The PDK used here is IHP SG13G2 with a modified .lib file: the timing, capacitance and power values were changed, while the .lef, .gds and wire RC files are unchanged. All results below are for the modified .lib, and differ from what the original PDK gives.

[src/rtl/speed_controller.sv]
// Game speed controller: converts pedal levels into a saturating speed,
// applies a timed crash penalty, and accumulates travelled distance.
module speed_controller #(
  parameter int unsigned MAX_SPEED     = 20,
  parameter int unsigned RESTART_SPEED = 2,
  parameter int unsigned ACCEL_FRAMES  = 4,
  parameter int unsigned DECEL_FRAMES  = 2,
  parameter int unsigned COAST_FRAMES  = 8,
  parameter int unsigned CRASH_FRAMES  = 60
) (
  input  logic        clk,
  input  logic        resetN,
  input  logic        startOfFrame,
  input  logic        startGame,
  input  logic        accelerate,
  input  logic        brake,
  input  logic        collision,
  input  logic        gameOver,
  output logic [4:0]  speed,
  output logic        crashActive,
  output logic [15:0] distance
);

  localparam int unsigned PMAX_AD = (ACCEL_FRAMES > DECEL_FRAMES) ? ACCEL_FRAMES : DECEL_FRAMES;
  localparam int unsigned PMAX    = (PMAX_AD > COAST_FRAMES) ? PMAX_AD : COAST_FRAMES;
  localparam int unsigned CNT_W   = (PMAX < 1) ? 1 : $clog2(PMAX + 1);
  localparam int unsigned CR_W    = (CRASH_FRAMES < 1) ? 1 : $clog2(CRASH_FRAMES + 1);

  localparam logic [4:0]       MAX_S     = 5'(MAX_SPEED);
  localparam logic [4:0]       RESTART_S = 5'(RESTART_SPEED);
  localparam logic [CNT_W-1:0] ACCEL_P   = CNT_W'(ACCEL_FRAMES);
  localparam logic [CNT_W-1:0] DECEL_P   = CNT_W'(DECEL_FRAMES);
  localparam logic [CNT_W-1:0] COAST_P   = CNT_W'(COAST_FRAMES);
  localparam logic [CR_W-1:0]  CRASH_P   = CR_W'(CRASH_FRAMES);

  typedef enum logic [1:0] {IDLE_ST, RUN_ST, CRASH_ST, OVER_ST} state_t;
  typedef enum logic [1:0] {COAST_M, ACCEL_M, BRAKE_M} mode_t;

  state_t           state_q;
  mode_t            prev_q;
  logic [CNT_W-1:0] cnt_q;
  logic [CR_W-1:0]  crash_cnt_q;
  logic [4:0]       speed_q;
  logic             crash_q;
  logic [15:0]      dist_q;

  mode_t            mode_d;
  logic [CNT_W-1:0] cnt_d;
  logic [CNT_W-1:0] period_d;
  logic             step_d;
  logic [4:0]       speed_step_d;
  logic [16:0]      dist_sum_d;
  logic [15:0]      dist_d;
  logic [CR_W-1:0]  crash_cnt_d;

  // Per-frame pedal evaluation: mode, step counter, stepped speed and distance.
  always_comb begin
    mode_d = COAST_M;
    if (brake) begin
      mode_d = BRAKE_M;
    end else if (accelerate) begin
      mode_d = ACCEL_M;
    end

    cnt_d = (mode_d != prev_q) ? CNT_W'(1) : cnt_q + CNT_W'(1);

    case (mode_d)
      ACCEL_M: period_d = ACCEL_P;
      BRAKE_M: period_d = DECEL_P;
      default: period_d = COAST_P;
    endcase
    step_d = (cnt_d == period_d);

    speed_step_d = speed_q;
    if (mode_d == ACCEL_M) begin
      if (speed_q < MAX_S) speed_step_d = speed_q + 5'd1;
    end else begin
      if (speed_q != '0) speed_step_d = speed_q - 5'd1;
    end

    // Distance accumulates the speed held before this frame's step.
    dist_sum_d  = {1'b0, dist_q} + {12'd0, speed_q};
    dist_d      = dist_sum_d[16] ? '1 : dist_sum_d[15:0];
    crash_cnt_d = crash_cnt_q + CR_W'(1);
  end

  // Main FSM with registered outputs; priority gameOver > collision > startGame > frame.
  always_ff @(posedge clk or negedge resetN) begin
    if (!resetN) begin
      state_q     <= IDLE_ST;
      prev_q      <= COAST_M;
      cnt_q       <= '0;
      crash_cnt_q <= '0;
      speed_q     <= '0;
      crash_q     <= 1'b0;
      dist_q      <= '0;
    end else if (gameOver && state_q != IDLE_ST) begin
      state_q <= OVER_ST;
      speed_q <= '0;
      crash_q <= 1'b0;
    end else if (!gameOver) begin
      case (state_q)
        IDLE_ST, OVER_ST: begin
          if (startGame) begin
            state_q     <= RUN_ST;
            speed_q     <= RESTART_S;
            dist_q      <= '0;
            cnt_q       <= '0;
            crash_cnt_q <= '0;
            prev_q      <= COAST_M;
            crash_q     <= 1'b0;
          end
        end
        RUN_ST: begin
          if (collision) begin
            state_q     <= CRASH_ST;
            speed_q     <= '0;
            crash_q     <= 1'b1;
            crash_cnt_q <= '0;
          end else if (startOfFrame) begin
            prev_q <= mode_d;
            dist_q <= dist_d;
            if (step_d) begin
              speed_q <= speed_step_d;
              cnt_q   <= '0;
            end else begin
              cnt_q   <= cnt_d;
            end
          end
        end
        CRASH_ST: begin
          if (startOfFrame) begin
            if (crash_cnt_d == CRASH_P) begin
              state_q     <= RUN_ST;
              speed_q     <= RESTART_S;
              crash_q     <= 1'b0;
              cnt_q       <= '0;
              prev_q      <= COAST_M;
              crash_cnt_q <= '0;
            end else begin
              crash_cnt_q <= crash_cnt_d;
            end
          end
        end
        default: state_q <= IDLE_ST;
      endcase
    end
  end

  assign speed       = speed_q;
  assign crashActive = crash_q;
  assign distance    = dist_q;

endmodule

[config.mk]
export PLATFORM = ihp-sg13g2
export DESIGN_NAME = speed_controller
export DESIGN_NICKNAME = d
export VERILOG_FILES = /design/src/rtl/speed_controller.sv
export SDC_FILE = /design/constraint.sdc
export NUM_CORES = 1
export LEC_CHECK = 0
export BUFFER_PORTS_ARGS = -buffer_cell sg13g2_buf_2
export CORE_ASPECT_RATIO = 0.6
export CORE_MARGIN = 20
export CORE_UTILIZATION = 41
export CTS_CLUSTER_DIAMETER = 200
export CTS_CLUSTER_SIZE = 8
export DETAILED_ROUTE_END_ITERATION = 12
export GPL_TIMING_DRIVEN = 1
export LIB_FILES = /design/modified/sg13g2_stdcell_typ_1p20V_25C.lib
export PLACE_DENSITY = 0.58
export SLEW_MARGIN = 10
export SYNTH_ARGS = -nofsm -noshare
export SYNTH_HDL_FRONTEND = slang
export SYNTH_SLANG_ARGS = --single-unit
[constraint.sdc]
create_clock -name clk -period 3.5 [get_ports clk]
set_input_delay 0.35 -clock clk [delete_from_list [all_inputs] [get_ports clk]]
set_output_delay 0.35 -clock clk [all_outputs]
set_load 0.03 [all_outputs]
[ihp-sg13g2_excerpts/config.mk]
# Excerpt of ihp-sg13g2/config.mk
# The design's config.mk overrides what is set with ?=.
export DONT_USE_CELLS += \
sg13g2_lgcp_1 \
sg13g2_sighold \
sg13g2_slgcp_1 \
sg13g2_dfrbp_2
export MIN_ROUTING_LAYER    ?= Metal2
export MAX_ROUTING_LAYER    ?= Metal5
[ihp-sg13g2_excerpts/tech.lef]
# Excerpt of ihp-sg13g2/lef/sg13g2_tech.lef
LAYER Metal2
  TYPE ROUTING ;
  DIRECTION VERTICAL ;
  PITCH 0.48 ;
  WIDTH 0.20 ;
END Metal2
LAYER Metal3
  TYPE ROUTING ;
  DIRECTION HORIZONTAL ;
  PITCH 0.42 ;
  WIDTH 0.20 ;
END Metal3
LAYER Metal4
  TYPE ROUTING ;
  DIRECTION VERTICAL ;
  PITCH 0.48 ;
  WIDTH 0.20 ;
END Metal4
LAYER Metal5
  TYPE ROUTING ;
  DIRECTION HORIZONTAL ;
  PITCH 0.42 ;
  WIDTH 0.20 ;
END Metal5
# Excerpt of ihp-sg13g2/lef/sg13g2_stdcell.lef
SITE CoreSite
  CLASS CORE ;
  SIZE 0.48 BY 3.78 ;
END CoreSite
[ihp-sg13g2_excerpts/setRC.tcl]
# Excerpt of ihp-sg13g2/setRC.tcl
# kohm/um and pF/um, for estimates until the routed wires are extracted.
set_layer_rc -layer Metal2 -resistance 2.53519E-03 -capacitance 1.69121E-04
set_layer_rc -layer Metal3 -resistance 1.54329E-03 -capacitance 1.82832E-04
set_layer_rc -layer Metal4 -resistance 6.31424E-04 -capacitance 1.66454E-04
set_layer_rc -layer Metal5 -resistance 6.84051E-04 -capacitance 8.57431E-05
set_wire_rc -signal -resistance 2.07259E-03 -capacitance 1.73072E-04
set_wire_rc -clock -resistance 2.48603E-03 -capacitance 1.44812E-04
[ihp-sg13g2_excerpts/modified/cells.lib]
/* modified .lib: these are not the original PDK's values */
/* An excerpt, not the whole library; the values are the modified ones that the flow read. Cells:
   for some kinds of gate, the type with the most instances after synthesis of the first run. It
   also covers part of the worst setup path after synthesis of the first run. Some of that path's
   arcs have their delay table, with only the index points near the path's slews and loads. Of an
   arc's conditions, only those that set its delay on the path are kept. Further tables are
   examples, with their first few index points only. Other cells, attributes and tables are omitted.
   */
/* /design/modified/sg13g2_stdcell_typ_1p20V_25C.lib (modified) */
library (sg13g2_stdcell_typ_1p20V_25C) {
  delay_model : table_lookup;
  capacitive_load_unit (1,pf);
  leakage_power_unit : "1pW";
  time_unit : "1ns";
  voltage_unit : "1V";
  nom_voltage : 1.2;
  power_lut_template (POWER_7x7ds1) {
    variable_1 : input_transition_time;
    variable_2 : total_output_net_capacitance;
  }
  lu_table_template (TIMING_DELAY_7x7ds1) {
    variable_1 : input_net_transition;
    variable_2 : total_output_net_capacitance;
  }
  power_lut_template (passive_POWER_7x1ds1) {
    variable_1 : input_transition_time;
  }
  cell (sg13g2_a21oi_1) {
    area : 9.072;
    cell_leakage_power : 73.2653;
    pin (Y) {
      direction : "output";
      function : "!((A1*A2)+B1)";
      max_capacitance : 0.3;
    }
    pin (A1) {
      direction : "input";
      capacitance : 0.00355643;
    }
    pin (A2) {
      direction : "input";
      capacitance : 0.0035984;
    }
    pin (B1) {
      direction : "input";
      capacitance : 0.00339638;
    }
  }
  cell (sg13g2_a21oi_2) {
    area : 14.5152;
    pin (Y) {
      direction : "output";
      function : "!((A1*A2)+B1)";
      max_capacitance : 0.6;
      timing () {
        related_pin : "A2";
        timing_sense : negative_unate;
        timing_type : combinational;
        cell_rise (TIMING_DELAY_7x7ds1) {
          index_1 ("0.0966, 0.174, 0.3294");
          index_2 ("0.001, 0.0468");
          values ( \
            "0.0510566, 0.142256", \
            "0.0614478, 0.160349", \
            "0.074778, 0.192309" \
          );
        }
      }
    }
    pin (A1) {
      direction : "input";
      capacitance : 0.00685939;
    }
    pin (A2) {
      direction : "input";
      capacitance : 0.00717473;
    }
    pin (B1) {
      direction : "input";
      capacitance : 0.00665533;
    }
  }
  cell (sg13g2_a221oi_1) {
    area : 14.5152;
    pin (Y) {
      direction : "output";
      function : "!((A1*A2)+(B1*B2)+C1)";
      max_capacitance : 0.3;
      timing () {
        related_pin : "B1";
        timing_sense : negative_unate;
        timing_type : combinational;
        when : "(A1 * !A2 * B2 * !C1)";
        cell_rise (TIMING_DELAY_7x7ds1) {
          index_1 ("0.0186, 0.0966");
          index_2 ("0.001, 0.0234, 0.039");
          values ( \
            "0.0620331, 0.192551, 0.281962", \
            "0.0793683, 0.211868, 0.301666" \
          );
        }
      }
    }
    pin (A1) {
      direction : "input";
      capacitance : 0.00350053;
    }
    pin (A2) {
      direction : "input";
      capacitance : 0.00354291;
    }
    pin (B1) {
      direction : "input";
      capacitance : 0.00345095;
    }
    pin (B2) {
      direction : "input";
      capacitance : 0.0035643;
    }
    pin (C1) {
      direction : "input";
      capacitance : 0.00336996;
    }
  }
  cell (sg13g2_and2_1) {
    area : 9.072;
    cell_leakage_power : 104.584;
    pin (X) {
      direction : "output";
      function : "(A*B)";
      max_capacitance : 0.3;
      timing () {
        related_pin : "A";
        timing_sense : positive_unate;
        timing_type : combinational;
        cell_rise (TIMING_DELAY_7x7ds1) {
          index_1 ("0.0186, 0.0966");
          index_2 ("0.001, 0.0234");
          values ( \
            "0.0550269, 0.112118", \
            "0.0817444, 0.139643" \
          );
        }
      }
    }
    pin (A) {
      direction : "input";
      capacitance : 0.00287309;
    }
    pin (B) {
      direction : "input";
      capacitance : 0.00286582;
    }
  }
  cell (sg13g2_buf_8) {
    area : 23.5872;
    cell_leakage_power : 387.906;
    pin (X) {
      direction : "output";
      function : "A";
      max_capacitance : 2.4;
      timing () {
        related_pin : "A";
        timing_sense : positive_unate;
        timing_type : combinational;
        cell_rise (TIMING_DELAY_7x7ds1) {
          index_1 ("0.0186, 0.0966");
          index_2 ("0.001, 0.1872, 0.312");
          values ( \
            "0.0558704, 0.128711, 0.172578", \
            "0.0936785, 0.167695, 0.211413" \
          );
        }
      }
    }
    pin (A) {
      direction : "input";
      capacitance : 0.00848012;
    }
  }
  cell (sg13g2_dfrbpq_1) {
    area : 48.9888;
    cell_leakage_power : 484.99;
    pin (Q) {
      direction : "output";
      function : "IQ";
      max_capacitance : 0.3;
      timing () {
        related_pin : "CLK";
        timing_sense : non_unate;
        timing_type : rising_edge;
        cell_rise (TIMING_DELAY_7x7ds1) {
          index_1 ("0.0186, 0.0966, 0.174");
          index_2 ("0.001, 0.0234");
          values ( \
            "0.110982, 0.157305", \
            "0.137657, 0.184388", \
            "0.155882, 0.202527" \
          );
        }
      }
    }
    pin (CLK) {
      direction : "input";
      capacitance : 0.00404373;
      internal_power () {
        rise_power (passive_POWER_7x1ds1) {
          index_1 ("0.0186, 0.0966");
          values ( \
            "0.00972118, 0.00938124" \
          );
        }
      }
    }
    pin (D) {
      direction : "input";
      capacitance : 0.00207265;
    }
    pin (RESET_B) {
      direction : "input";
      capacitance : 0.00742652;
    }
    ff (IQ,IQN) {
      clear : "RESET_B'";
      clocked_on : "CLK";
      next_state : "D";
    }
  }
  cell (sg13g2_inv_1) {
    area : 5.4432;
    cell_leakage_power : 56.7029;
    pin (Y) {
      direction : "output";
      function : "!(A)";
      max_capacitance : 0.3;
      timing () {
        related_pin : "A";
        timing_sense : negative_unate;
        timing_type : combinational;
        cell_rise (TIMING_DELAY_7x7ds1) {
          index_1 ("0.0186, 0.0966");
          index_2 ("0.001, 0.0234");
          values ( \
            "0.013984, 0.0577299", \
            "0.0270867, 0.0866177" \
          );
        }
      }
    }
    pin (A) {
      direction : "input";
      capacitance : 0.00309685;
    }
  }
  cell (sg13g2_mux2_1) {
    area : 18.144;
    cell_leakage_power : 224.168;
    pin (X) {
      direction : "output";
      function : "(!S*A0)+(S*A1)";
      max_capacitance : 0.3;
      timing () {
        related_pin : "S";
        timing_sense : negative_unate;
        timing_type : combinational;
        when : "(A0 * !A1)";
        cell_fall (TIMING_DELAY_7x7ds1) {
          index_1 ("0.0186, 0.0966, 0.174");
          index_2 ("0.001, 0.0234, 0.039");
          values ( \
            "0.113658, 0.167841, 0.197465", \
            "0.141033, 0.195158, 0.224882", \
            "0.158478, 0.212505, 0.242352" \
          );
        }
      }
    }
    pin (A0) {
      direction : "input";
      capacitance : 0.00322544;
    }
    pin (A1) {
      direction : "input";
      capacitance : 0.00334615;
    }
    pin (S) {
      direction : "input";
      capacitance : 0.00585836;
    }
  }
  cell (sg13g2_nand2_1) {
    area : 7.2576;
    cell_leakage_power : 67.4338;
    pin (Y) {
      direction : "output";
      function : "!(A*B)";
      max_capacitance : 0.3;
      internal_power () {
        related_pin : "B";
        rise_power (POWER_7x7ds1) {
          index_1 ("0.0186, 0.0966");
          index_2 ("0.001, 0.0234");
          values ( \
            "0.00209078, 0.00224892", \
            "0.00192727, 0.00210301" \
          );
        }
      }
    }
    pin (A) {
      direction : "input";
      capacitance : 0.0043289;
    }
    pin (B) {
      direction : "input";
      capacitance : 0.00446718;
    }
  }
  cell (sg13g2_nand4_1) {
    area : 10.8864;
    pin (Y) {
      direction : "output";
      function : "!(A*B*C*D)";
      max_capacitance : 0.3;
      timing () {
        related_pin : "A";
        timing_sense : negative_unate;
        timing_type : combinational;
        cell_fall (TIMING_DELAY_7x7ds1) {
          index_1 ("0.0966, 0.174, 0.3294");
          index_2 ("0.0234, 0.039");
          values ( \
            "0.218296, 0.317897", \
            "0.245223, 0.345451", \
            "0.293887, 0.399102" \
          );
        }
      }
    }
    pin (A) {
      direction : "input";
      capacitance : 0.00430655;
    }
    pin (B) {
      direction : "input";
      capacitance : 0.00451551;
    }
    pin (C) {
      direction : "input";
      capacitance : 0.00454361;
    }
    pin (D) {
      direction : "input";
      capacitance : 0.00449901;
    }
  }
  cell (sg13g2_nor2_1) {
    area : 7.2576;
    cell_leakage_power : 38.974;
    pin (Y) {
      direction : "output";
      function : "!(A+B)";
      max_capacitance : 0.3;
    }
    pin (A) {
      direction : "input";
      capacitance : 0.00297987;
    }
    pin (B) {
      direction : "input";
      capacitance : 0.00286068;
    }
  }
  cell (sg13g2_nor2b_2) {
    area : 12.7008;
    pin (Y) {
      direction : "output";
      function : "!(A+!B_N)";
      max_capacitance : 0.6;
      timing () {
        related_pin : "B_N";
        timing_sense : positive_unate;
        timing_type : combinational;
        cell_rise (TIMING_DELAY_7x7ds1) {
          index_1 ("0.0186, 0.0966");
          index_2 ("0.001, 0.0468");
          values ( \
            "0.086413, 0.23538", \
            "0.128242, 0.27734" \
          );
        }
      }
    }
    pin (A) {
      direction : "input";
      capacitance : 0.00555822;
    }
    pin (B_N) {
      direction : "input";
      capacitance : 0.00262686;
    }
  }
  cell (sg13g2_o21ai_1) {
    area : 9.072;
    cell_leakage_power : 122.841;
    pin (Y) {
      direction : "output";
      function : "!((A1+A2)*B1)";
      max_capacitance : 0.3;
      timing () {
        related_pin : "A1";
        timing_sense : negative_unate;
        timing_type : combinational;
        cell_rise (TIMING_DELAY_7x7ds1) {
          index_1 ("0.0186, 0.0966, 0.174");
          index_2 ("0.001, 0.0234, 0.039");
          values ( \
            "0.0534732, 0.178902, 0.264787", \
            "0.0762786, 0.204826, 0.290938", \
            "0.0911072, 0.227012, 0.313439" \
          );
        }
      }
      internal_power () {
        related_pin : "B1";
        rise_power (POWER_7x7ds1) {
          index_1 ("0.0186, 0.0966");
          index_2 ("0.001, 0.0234");
          values ( \
            "0.00186423, 0.00242956", \
            "0.00169541, 0.00216974" \
          );
        }
      }
    }
    pin (A1) {
      direction : "input";
      capacitance : 0.00428187;
    }
    pin (A2) {
      direction : "input";
      capacitance : 0.00424256;
    }
    pin (B1) {
      direction : "input";
      capacitance : 0.00407623;
    }
  }
  cell (sg13g2_or2_1) {
    area : 9.072;
    cell_leakage_power : 66.6391;
    pin (X) {
      direction : "output";
      function : "(A+B)";
      max_capacitance : 0.3;
      timing () {
        related_pin : "A";
        timing_sense : positive_unate;
        timing_type : combinational;
        cell_rise (TIMING_DELAY_7x7ds1) {
          index_1 ("0.0186, 0.0966, 0.174");
          index_2 ("0.001, 0.0234");
          values ( \
            "0.0349474, 0.0758514", \
            "0.0579888, 0.0992174", \
            "0.0728481, 0.114616" \
          );
        }
      }
    }
    pin (A) {
      direction : "input";
      capacitance : 0.00350563;
    }
    pin (B) {
      direction : "input";
      capacitance : 0.00326191;
    }
  }
  cell (sg13g2_xor2_1) {
    area : 14.5152;
    cell_leakage_power : 146.005;
    pin (X) {
      direction : "output";
      function : "(A^B)";
      max_capacitance : 0.3;
      timing () {
        related_pin : "A";
        timing_sense : non_unate;
        timing_type : combinational;
        cell_rise (TIMING_DELAY_7x7ds1) {
          index_1 ("0.0186, 0.0966");
          index_2 ("0.001, 0.0234");
          values ( \
            "0.0581389, 0.18876", \
            "0.0864662, 0.221529" \
          );
        }
      }
    }
    pin (A) {
      direction : "input";
      capacitance : 0.00735395;
    }
    pin (B) {
      direction : "input";
      capacitance : 0.00657358;
    }
  }
}
Results with the modified .lib:
Use of the excerpt's cells after synthesis of the first run
- cells by type (library cell ; number ; area of all instances (sq um)):
    dfrbpq_1 ; 36 ; 1763.6
    nand2_1 ; 33 ; 239.5
    o21ai_1 ; 27 ; 244.9
    inv_1 ; 24 ; 130.6
    a21oi_1 ; 18 ; 163.3
    nor2_1 ; 18 ; 130.6
    nand4_1 ; 14 ; 152.4
    and2_1 ; 11 ; 99.8
    xor2_1 ; 9 ; 130.6
    a221oi_1 ; 8 ; 116.1
    or2_1 ; 7 ; 63.5
    buf_8 ; 5 ; 117.9
    mux2_1 ; 5 ; 90.7
    a21oi_2 ; 1 ; 14.5
    nor2b_2 ; 1 ; 12.7
    types not in the excerpt (22) ; 104 ; 1157.4
    total ; 321 ; 4628.3

Cell delays on the worst setup path before layout of the first run
Ideal clock, no wire load.
- kind: input to register
- arrival at the input port: 0.3500 ns
- arcs (library cell ; timing arc ; edges ; input transition (ns) ; output load (pF) ; arc delay (ns)):
    nor2b_2 ; B_N to Y ; rise to rise ; 0.0000 ; 0.0086 ; 0.1012
    buf_8 ; A to X ; rise to rise ; 0.0594 ; 0.0320 ; 0.0879
    nand3b_1 ; C to Y ; rise to fall ; 0.0311 ; 0.0035 ; 0.0642
    a221oi_1 ; B1 to Y ; fall to rise ; 0.0517 ; 0.0122 ; 0.1349
    nand4_1 ; A to Y ; rise to fall ; 0.1424 ; 0.0328 ; 0.2943
    a21oi_2 ; A2 to Y ; fall to rise ; 0.3115 ; 0.0104 ; 0.0969
    mux2_1 ; S to X ; rise to fall ; 0.0646 ; 0.0021 ; 0.1324
- data arrival time: 1.2618 ns
- required time: 3.4145 ns
- path slack: 2.1527 ns

Results with the modified .lib:
==> impl_metrics.tcl, run 1 <==
set metrics [dict create \
    r2r-end "distance[12]$_DFFE_PN0P_" \
    status "complete, no violations" \
    grt_pass1_wl_um 15100 \
    crit_family "simple AND/OR/NAND/NOR gates" \
    clkTransAtPathRegs_ns 0.05 \
    rr_startpoint "speed[2]$_DFFE_PN0P_" \
    period_needed_ns 1.43 \
    num_rows 21 \
    dpl.hpwl_um 7320 \
    slowest_delay_ns 0.40 \
    num_antenna_cells 0 \
    relSlewSlack 0.812 \
    final.setup.worst_slack_ns 2.07 \
    clock.fmax_mhz 698 \
    grt_max_degree 9 \
    place_congestion 0.487 \
    hold_path.class "reg2reg" \
    placed_cells 351 \
    cts_max_level 3 \
    ys_seq_area_frac 0.381 \
    netlist_top_cells_count "dfrbpq_1, nand2_1, o21ai_1" \
    synth_most_common_cell "dfrbpq_1" \
    final_antenna_net_count 0 \
    drv_fanout 0 \
    worstPathArrival_ns 1.59 \
    post-synth-top-area-cell "dfrbpq_1" \
    clk_latency_ns 0.24 \
    finalHoldViolCount 0 \
    skew_ns 0.00911 \
    end_kind "flop" \
    final_util 0.459 \
    drc_errors 0 \
    drv_slew 0 \
    power_density_nw_per_um2 229 \
    wire_per_inst_um 25.9 \
    grt_pass1_vias 2453 \
    core_area_um2 10900 \
    pin_count 30 \
    fp.dieH_um 122 \
    post_cts.repair.setup_buffers 0 \
    preCtsSetupSlack_ns 1.81 \
    setup_viol 0 \
    path_class "in2reg" \
    fin_tns_setup_ns 0 \
    cts_tree "done" \
    antenna_found_initial 0 \
    yosys-top-cells-area "dfrbpq_1, o21ai_1, nand2_1, nand3_1, a21oi_1" \
    maxCapViolations 0 \
    fin_nets 370 \
    min_to "crashActive$_DFFE_PN0P_" \
    holdPathStages 2 \
    rsz0062_at_grt "no" \
    ys_types 37 \
    die_w_um 177 \
    hold_start "crashActive$_DFFE_PN0P_" \
    p_leak_nw 369 \
    yosys_warnings 1 \
    fin_crit_sh 0.409 \
    taps 0 \
    synth_top_area_frac 0.381 \
    cts_root_buffer "buf_4" \
    num_vias 2331 \
    power_mw 1.14 \
    critPathMaxFanout 8 \
    tightest_slew_ns 0.471 \
    cp.required_ns 3.66 \
    crit_path_start_kind "primary input" \
    stdcell_count 364 \
    cp.buffers_inverters 1 \
    cts_resized 0 \
    cp_cell_sequence "buf_2, nor2b_2, nand3b_1, a221oi_1, nand4_1, o21ai_1, nand3_1" \
    final_layout_size_suffix_gt1_frac 0.148 \
    routed_via_density 6.40 \
    wl_um 9430 \
    netlist_instances 321 \
    die-area_um2 21700 \
    dr.pass1.iters 4 \
    cts_max_path_buffers 2 \
    syn-num-nets 329 \
    port_buffers 29 \
    syn_to_final_growth_pct 7.76 \
    initial_utilization 0.426 \
    drt-initial-drc-count 58 \
    reg2reg_slack_ns 2.07 \
    avgSynthCellArea_um2 14.4 \
    cts_sinks 36 \
    synth_seq_cells 36 \
    cp_slowest_cell "nand4_1" \
    synth-main-ff-cell "dfrbpq_1" \
    gr-usage-all-layers 0.0626 \
    ir_drop_mv 4.47 \
    cts_buffers 9 \
    nFillCells 679 \
    reg2reg_depth 7 \
    globalRouteOverflowTotal 0 \
    hold_buffers 0 \
    synthesis.area_um2 4630 \
]
==> cell type report <==
cell class              instances  area [um^2]  area share
multi-input cells             246         2530       0.506
repair buffers                 44          372      0.0746
flip-flops and latches         36         1760       0.354
inverters                      25          138      0.0276
clock buffers                  13          189      0.0378
==> layout by cell type (no fill, tap or decap), types with 2 or more instances in the layout <==
master / Yosys / layout
a22oi_1: 6 / 6
nor3_1: 10 / 10
xnor2_1: 5 / 5
buf_2: 2 / 29
a21oi_1: 18 / 18
o21ai_1: 27 / 27
xor2_1: 9 / 9
inv_1: 24 / 24
a21o_1: 7 / 7
nand2_1: 33 / 33
nand3b_1: 7 / 7
nand4_1: 14 / 14
buf_4: 2 / 13
dfrbpq_1: 36 / 36
nor3_2: 3 / 3
mux2_1: 5 / 5
a221oi_1: 8 / 8
and4_1: 5 / 5
and2_1: 11 / 11
nor4_2: 2 / 2
nor2b_1: 10 / 10
nand3_1: 22 / 22
or2_1: 7 / 7
buf_1: 5 / 15
and3_1: 2 / 2
nand2b_1: 6 / 6
nor2_1: 18 / 18
or4_1: 4 / 4
==> metal layers <==
metal   wire length (um)  part of all wire  GRT usage
Metal2              4430              0.47      0.136
Metal3              4900              0.52      0.116
Metal4               105             0.011   0.000664
Metal5                 0                 0          0
==> worst min-delay path: cells and delay by family (launching register included) <==
kind	cells	cell delay [ns]
flip-flops	1	0.13
buffers and inverters	1	0.03
AO/OA/AOI/OAI	1	0.04
==> flip-flops by register name, indices dropped and copies added (netlist names) <==
register and cells:
cnt_q 4, distance 16, crashActive 1, state_q 2, speed 5, prev_q 2
crash_cnt_q 6
==> stage by stage <==
stage | cell area (um^2) | hold WS, ns
2_1_floorplan | 4630 | 0.213
3_3_place_gp | 4800 | 0.201
3_5_place_dp | 4800 | 0.200
4_1_cts | 4990 | 0.225
5_1_grt | 4990 | 0.238
6_report | 4990 | 0.216
==> worst max-delay path by stage <==
stage                              start                        to  cells after the start
detailed placement            accelerate      speed[4]$_DFFE_PN0P_                      7
global placement              accelerate      speed[1]$_DFFE_PN0P_                      7
finish                        accelerate      speed[4]$_DFFE_PN0P_                      7
CTS                 speed[2]$_DFFE_PN0P_  distance[12]$_DFFE_PN0P_                      7
floorplan                     accelerate      speed[1]$_DFFE_PN0P_                      7
global route        speed[2]$_DFFE_PN0P_  distance[12]$_DFFE_PN0P_                      7
==> cell families after synthesis <==
family,share of synthesized area
buf+inv,0.0733
compound gates,0.150
simple gates,0.332
xor+xnor,0.0439
flops,0.381
mux,0.0196
==> power breakdown <==
part,internal [mW],total [mW],switching (mW)
Clock,0.106,0.231,0.125
Combinational,0.0921,0.315,0.223
Sequential,0.548,0.594,0.0459
No activity file was read; power rests on OpenSTA's default activity.
==> run 2: changes to the inputs <==
--- a/config.mk
+++ b/config.mk
@@ -14,7 +14,7 @@
 export DETAILED_ROUTE_END_ITERATION = 12
 export GPL_TIMING_DRIVEN = 1
 export LIB_FILES = /design/modified/sg13g2_stdcell_typ_1p20V_25C.lib
-export PLACE_DENSITY = 0.58
+export PLACE_DENSITY = 0.61
 export SLEW_MARGIN = 10
 export SYNTH_ARGS = -nofsm -noshare
 export SYNTH_HDL_FRONTEND = slang
==> constraint.sdc (replaced) <==
create_clock -name clk -period 1.17 [get_ports clk]
set_input_delay 0.117 -clock clk [delete_from_list [all_inputs] [get_ports clk]]
set_output_delay 0.117 -clock clk [all_outputs]
set_load 0.03 [all_outputs]
Results with the modified .lib:
==> impl_metrics.tcl, run 2 (same netlist as run 1, synthesis figures left out) <==
set metrics [dict create \
    place_congestion 0.494 \
    port_buffers 29 \
    final_util 0.499 \
    cts_buffers 9 \
    taps 0 \
    num_vias 2536 \
    status "complete, no violations" \
    largest_reg_flops 16 \
    drt-initial-drc-count 150 \
    wl_um 10300 \
    cts_max_path_buffers 2 \
    dr.pass1.iters 4 \
    final_antenna_net_count 0 \
    num_rows 21 \
    grt_max_degree 9 \
    p_leak_nw 343 \
    drv_slew 0 \
    rsz0062_at_grt "yes" \
    fin_crit_sh 0.987 \
    setup_viol 0 \
    die-area_um2 21700 \
    dpl.hpwl_um 8030 \
    ir_drop_mv 7.09 \
    end_kind "flop" \
    final_cell_mix "buf_1, buf_2, nand2_1" \
    die_w_um 177 \
    fin_nets 417 \
    gr-usage-all-layers 0.0650 \
    cts_root_buffer "buf_4" \
    initial_utilization 0.426 \
    cts_tree "done" \
    grt_pass1_vias 2623 \
    placed_cells 381 \
    fin_tns_setup_ns 0 \
    pin_count 30 \
    maxCapViolations 0 \
    worstPathArrival_ns 1.30 \
    path_class "reg2reg" \
    finalHoldViolCount 0 \
    final_layout_size_suffix_gt1_frac 0.184 \
    relSlewSlack 0.872 \
    critPathMaxFanout 4 \
    drc_errors 0 \
    skew_ns 0.00683 \
    crit_path_start_kind "flop" \
    fp.dieH_um 122 \
    wire_per_inst_um 24.8 \
    cp.required_ns 1.32 \
    drv_fanout 0 \
    num_antenna_cells 0 \
    power_mw 3.55 \
    clock.fmax_mhz 866 \
    core_area_um2 10900 \
    syn_to_final_growth_pct 17.1 \
    routed_via_density 6.13 \
    globalRouteOverflowTotal 0 \
    mostFrequentLayoutCell "buf_1" \
    grt_pass1_wl_um 15800 \
    period_needed_ns 1.15 \
    tightest_slew_ns 0.321 \
    power_density_nw_per_um2 654 \
    stdcell_count 414 \
    cts_max_level 3 \
    cts_sinks 36 \
    clk_latency_ns 0.24 \
    hold_path.class "in2reg" \
    antenna_found_initial 0 \
    clkTransAtPathRegs_ns 0.05 \
]
run 2: repair_timing:
action | in CTS | in global routing
hold buffers | 0 | 0
setup buffers | 0 | 17
resized for setup | 0 | 11
endpoints found under the setup margin | 0 | 18
run 2: metal layers:
layer   wire length, um  share of wire  vias to the layer above  track usage
Metal3             5300           0.52                       47        0.126
Metal1                -              -                     1351            -
Metal2             4750           0.46                     1138        0.134
Metal4              225          0.022                        0     0.000221
Metal5                0              0                        -            0
run 2: power breakdown:
part	switching, mW	internal [mW]
clock network	0.379	0.339
registers	0.130	1.65
logic	0.716	0.338
run 2: layout make-up:
type / count / area [um^2]
inverter: 25 / 138
sequential: 36 / 1780
clock buffer: 16 / 210
fill: 658 / 5440
multi-input combinational: 246 / 2550
timing repair buffer: 91 / 746
run 2: worst paths after layout:
| path | start | end | slack [ns] | cells past startpoint |
|---|---|---|---|---|
| worst min-delay path | collision | state_q[1]$_DFFE_PN0P_ | 0.11 | 3 |
| worst max register to register | distance[2]$_DFFE_PN0P_ | distance[3]$_DFFE_PN0P_ | 0.02 | 7 |
| min in group asynchronous | resetN | distance[9]$_DFFE_PN0P_ | 0.32 | 2 |
| max in group asynchronous | resetN | cnt_q[3]$_DFFE_PN0P_ | 0.74 | 2 |
| worst max-delay path | distance[2]$_DFFE_PN0P_ | distance[3]$_DFFE_PN0P_ | 0.02 | 7 |
| worst min register to register | crashActive$_DFFE_PN0P_ | crashActive$_DFFE_PN0P_ | 0.21 | 2 |
run 2: stage by stage:
| step | instance area (um^2) | worst slack [ns] | hold slack (ns) |
|---|---|---|---|
| floorplan | 4640 | 0.000749 | 0.186 |
| global placement | 5050 | 0.0346 | 0.202 |
| detailed placement | 5050 | 0.0194 | 0.199 |
| CTS | 5260 | 0.0161 | 0.0944 |
| global route | 5420 | -0.0276 | 0.0908 |
| finish | 5420 | 0.0151 | 0.109 |
run 2: worst max-delay path: stages, from the launching register on:
cell,delay (ns)
dfrbpq_2,0.15
nor2_2,0.05
nor3_2,0.16
a221oi_1,0.13
buf_2,0.12
nor4_2,0.22
nand2_1,0.20
o21ai_1,0.06
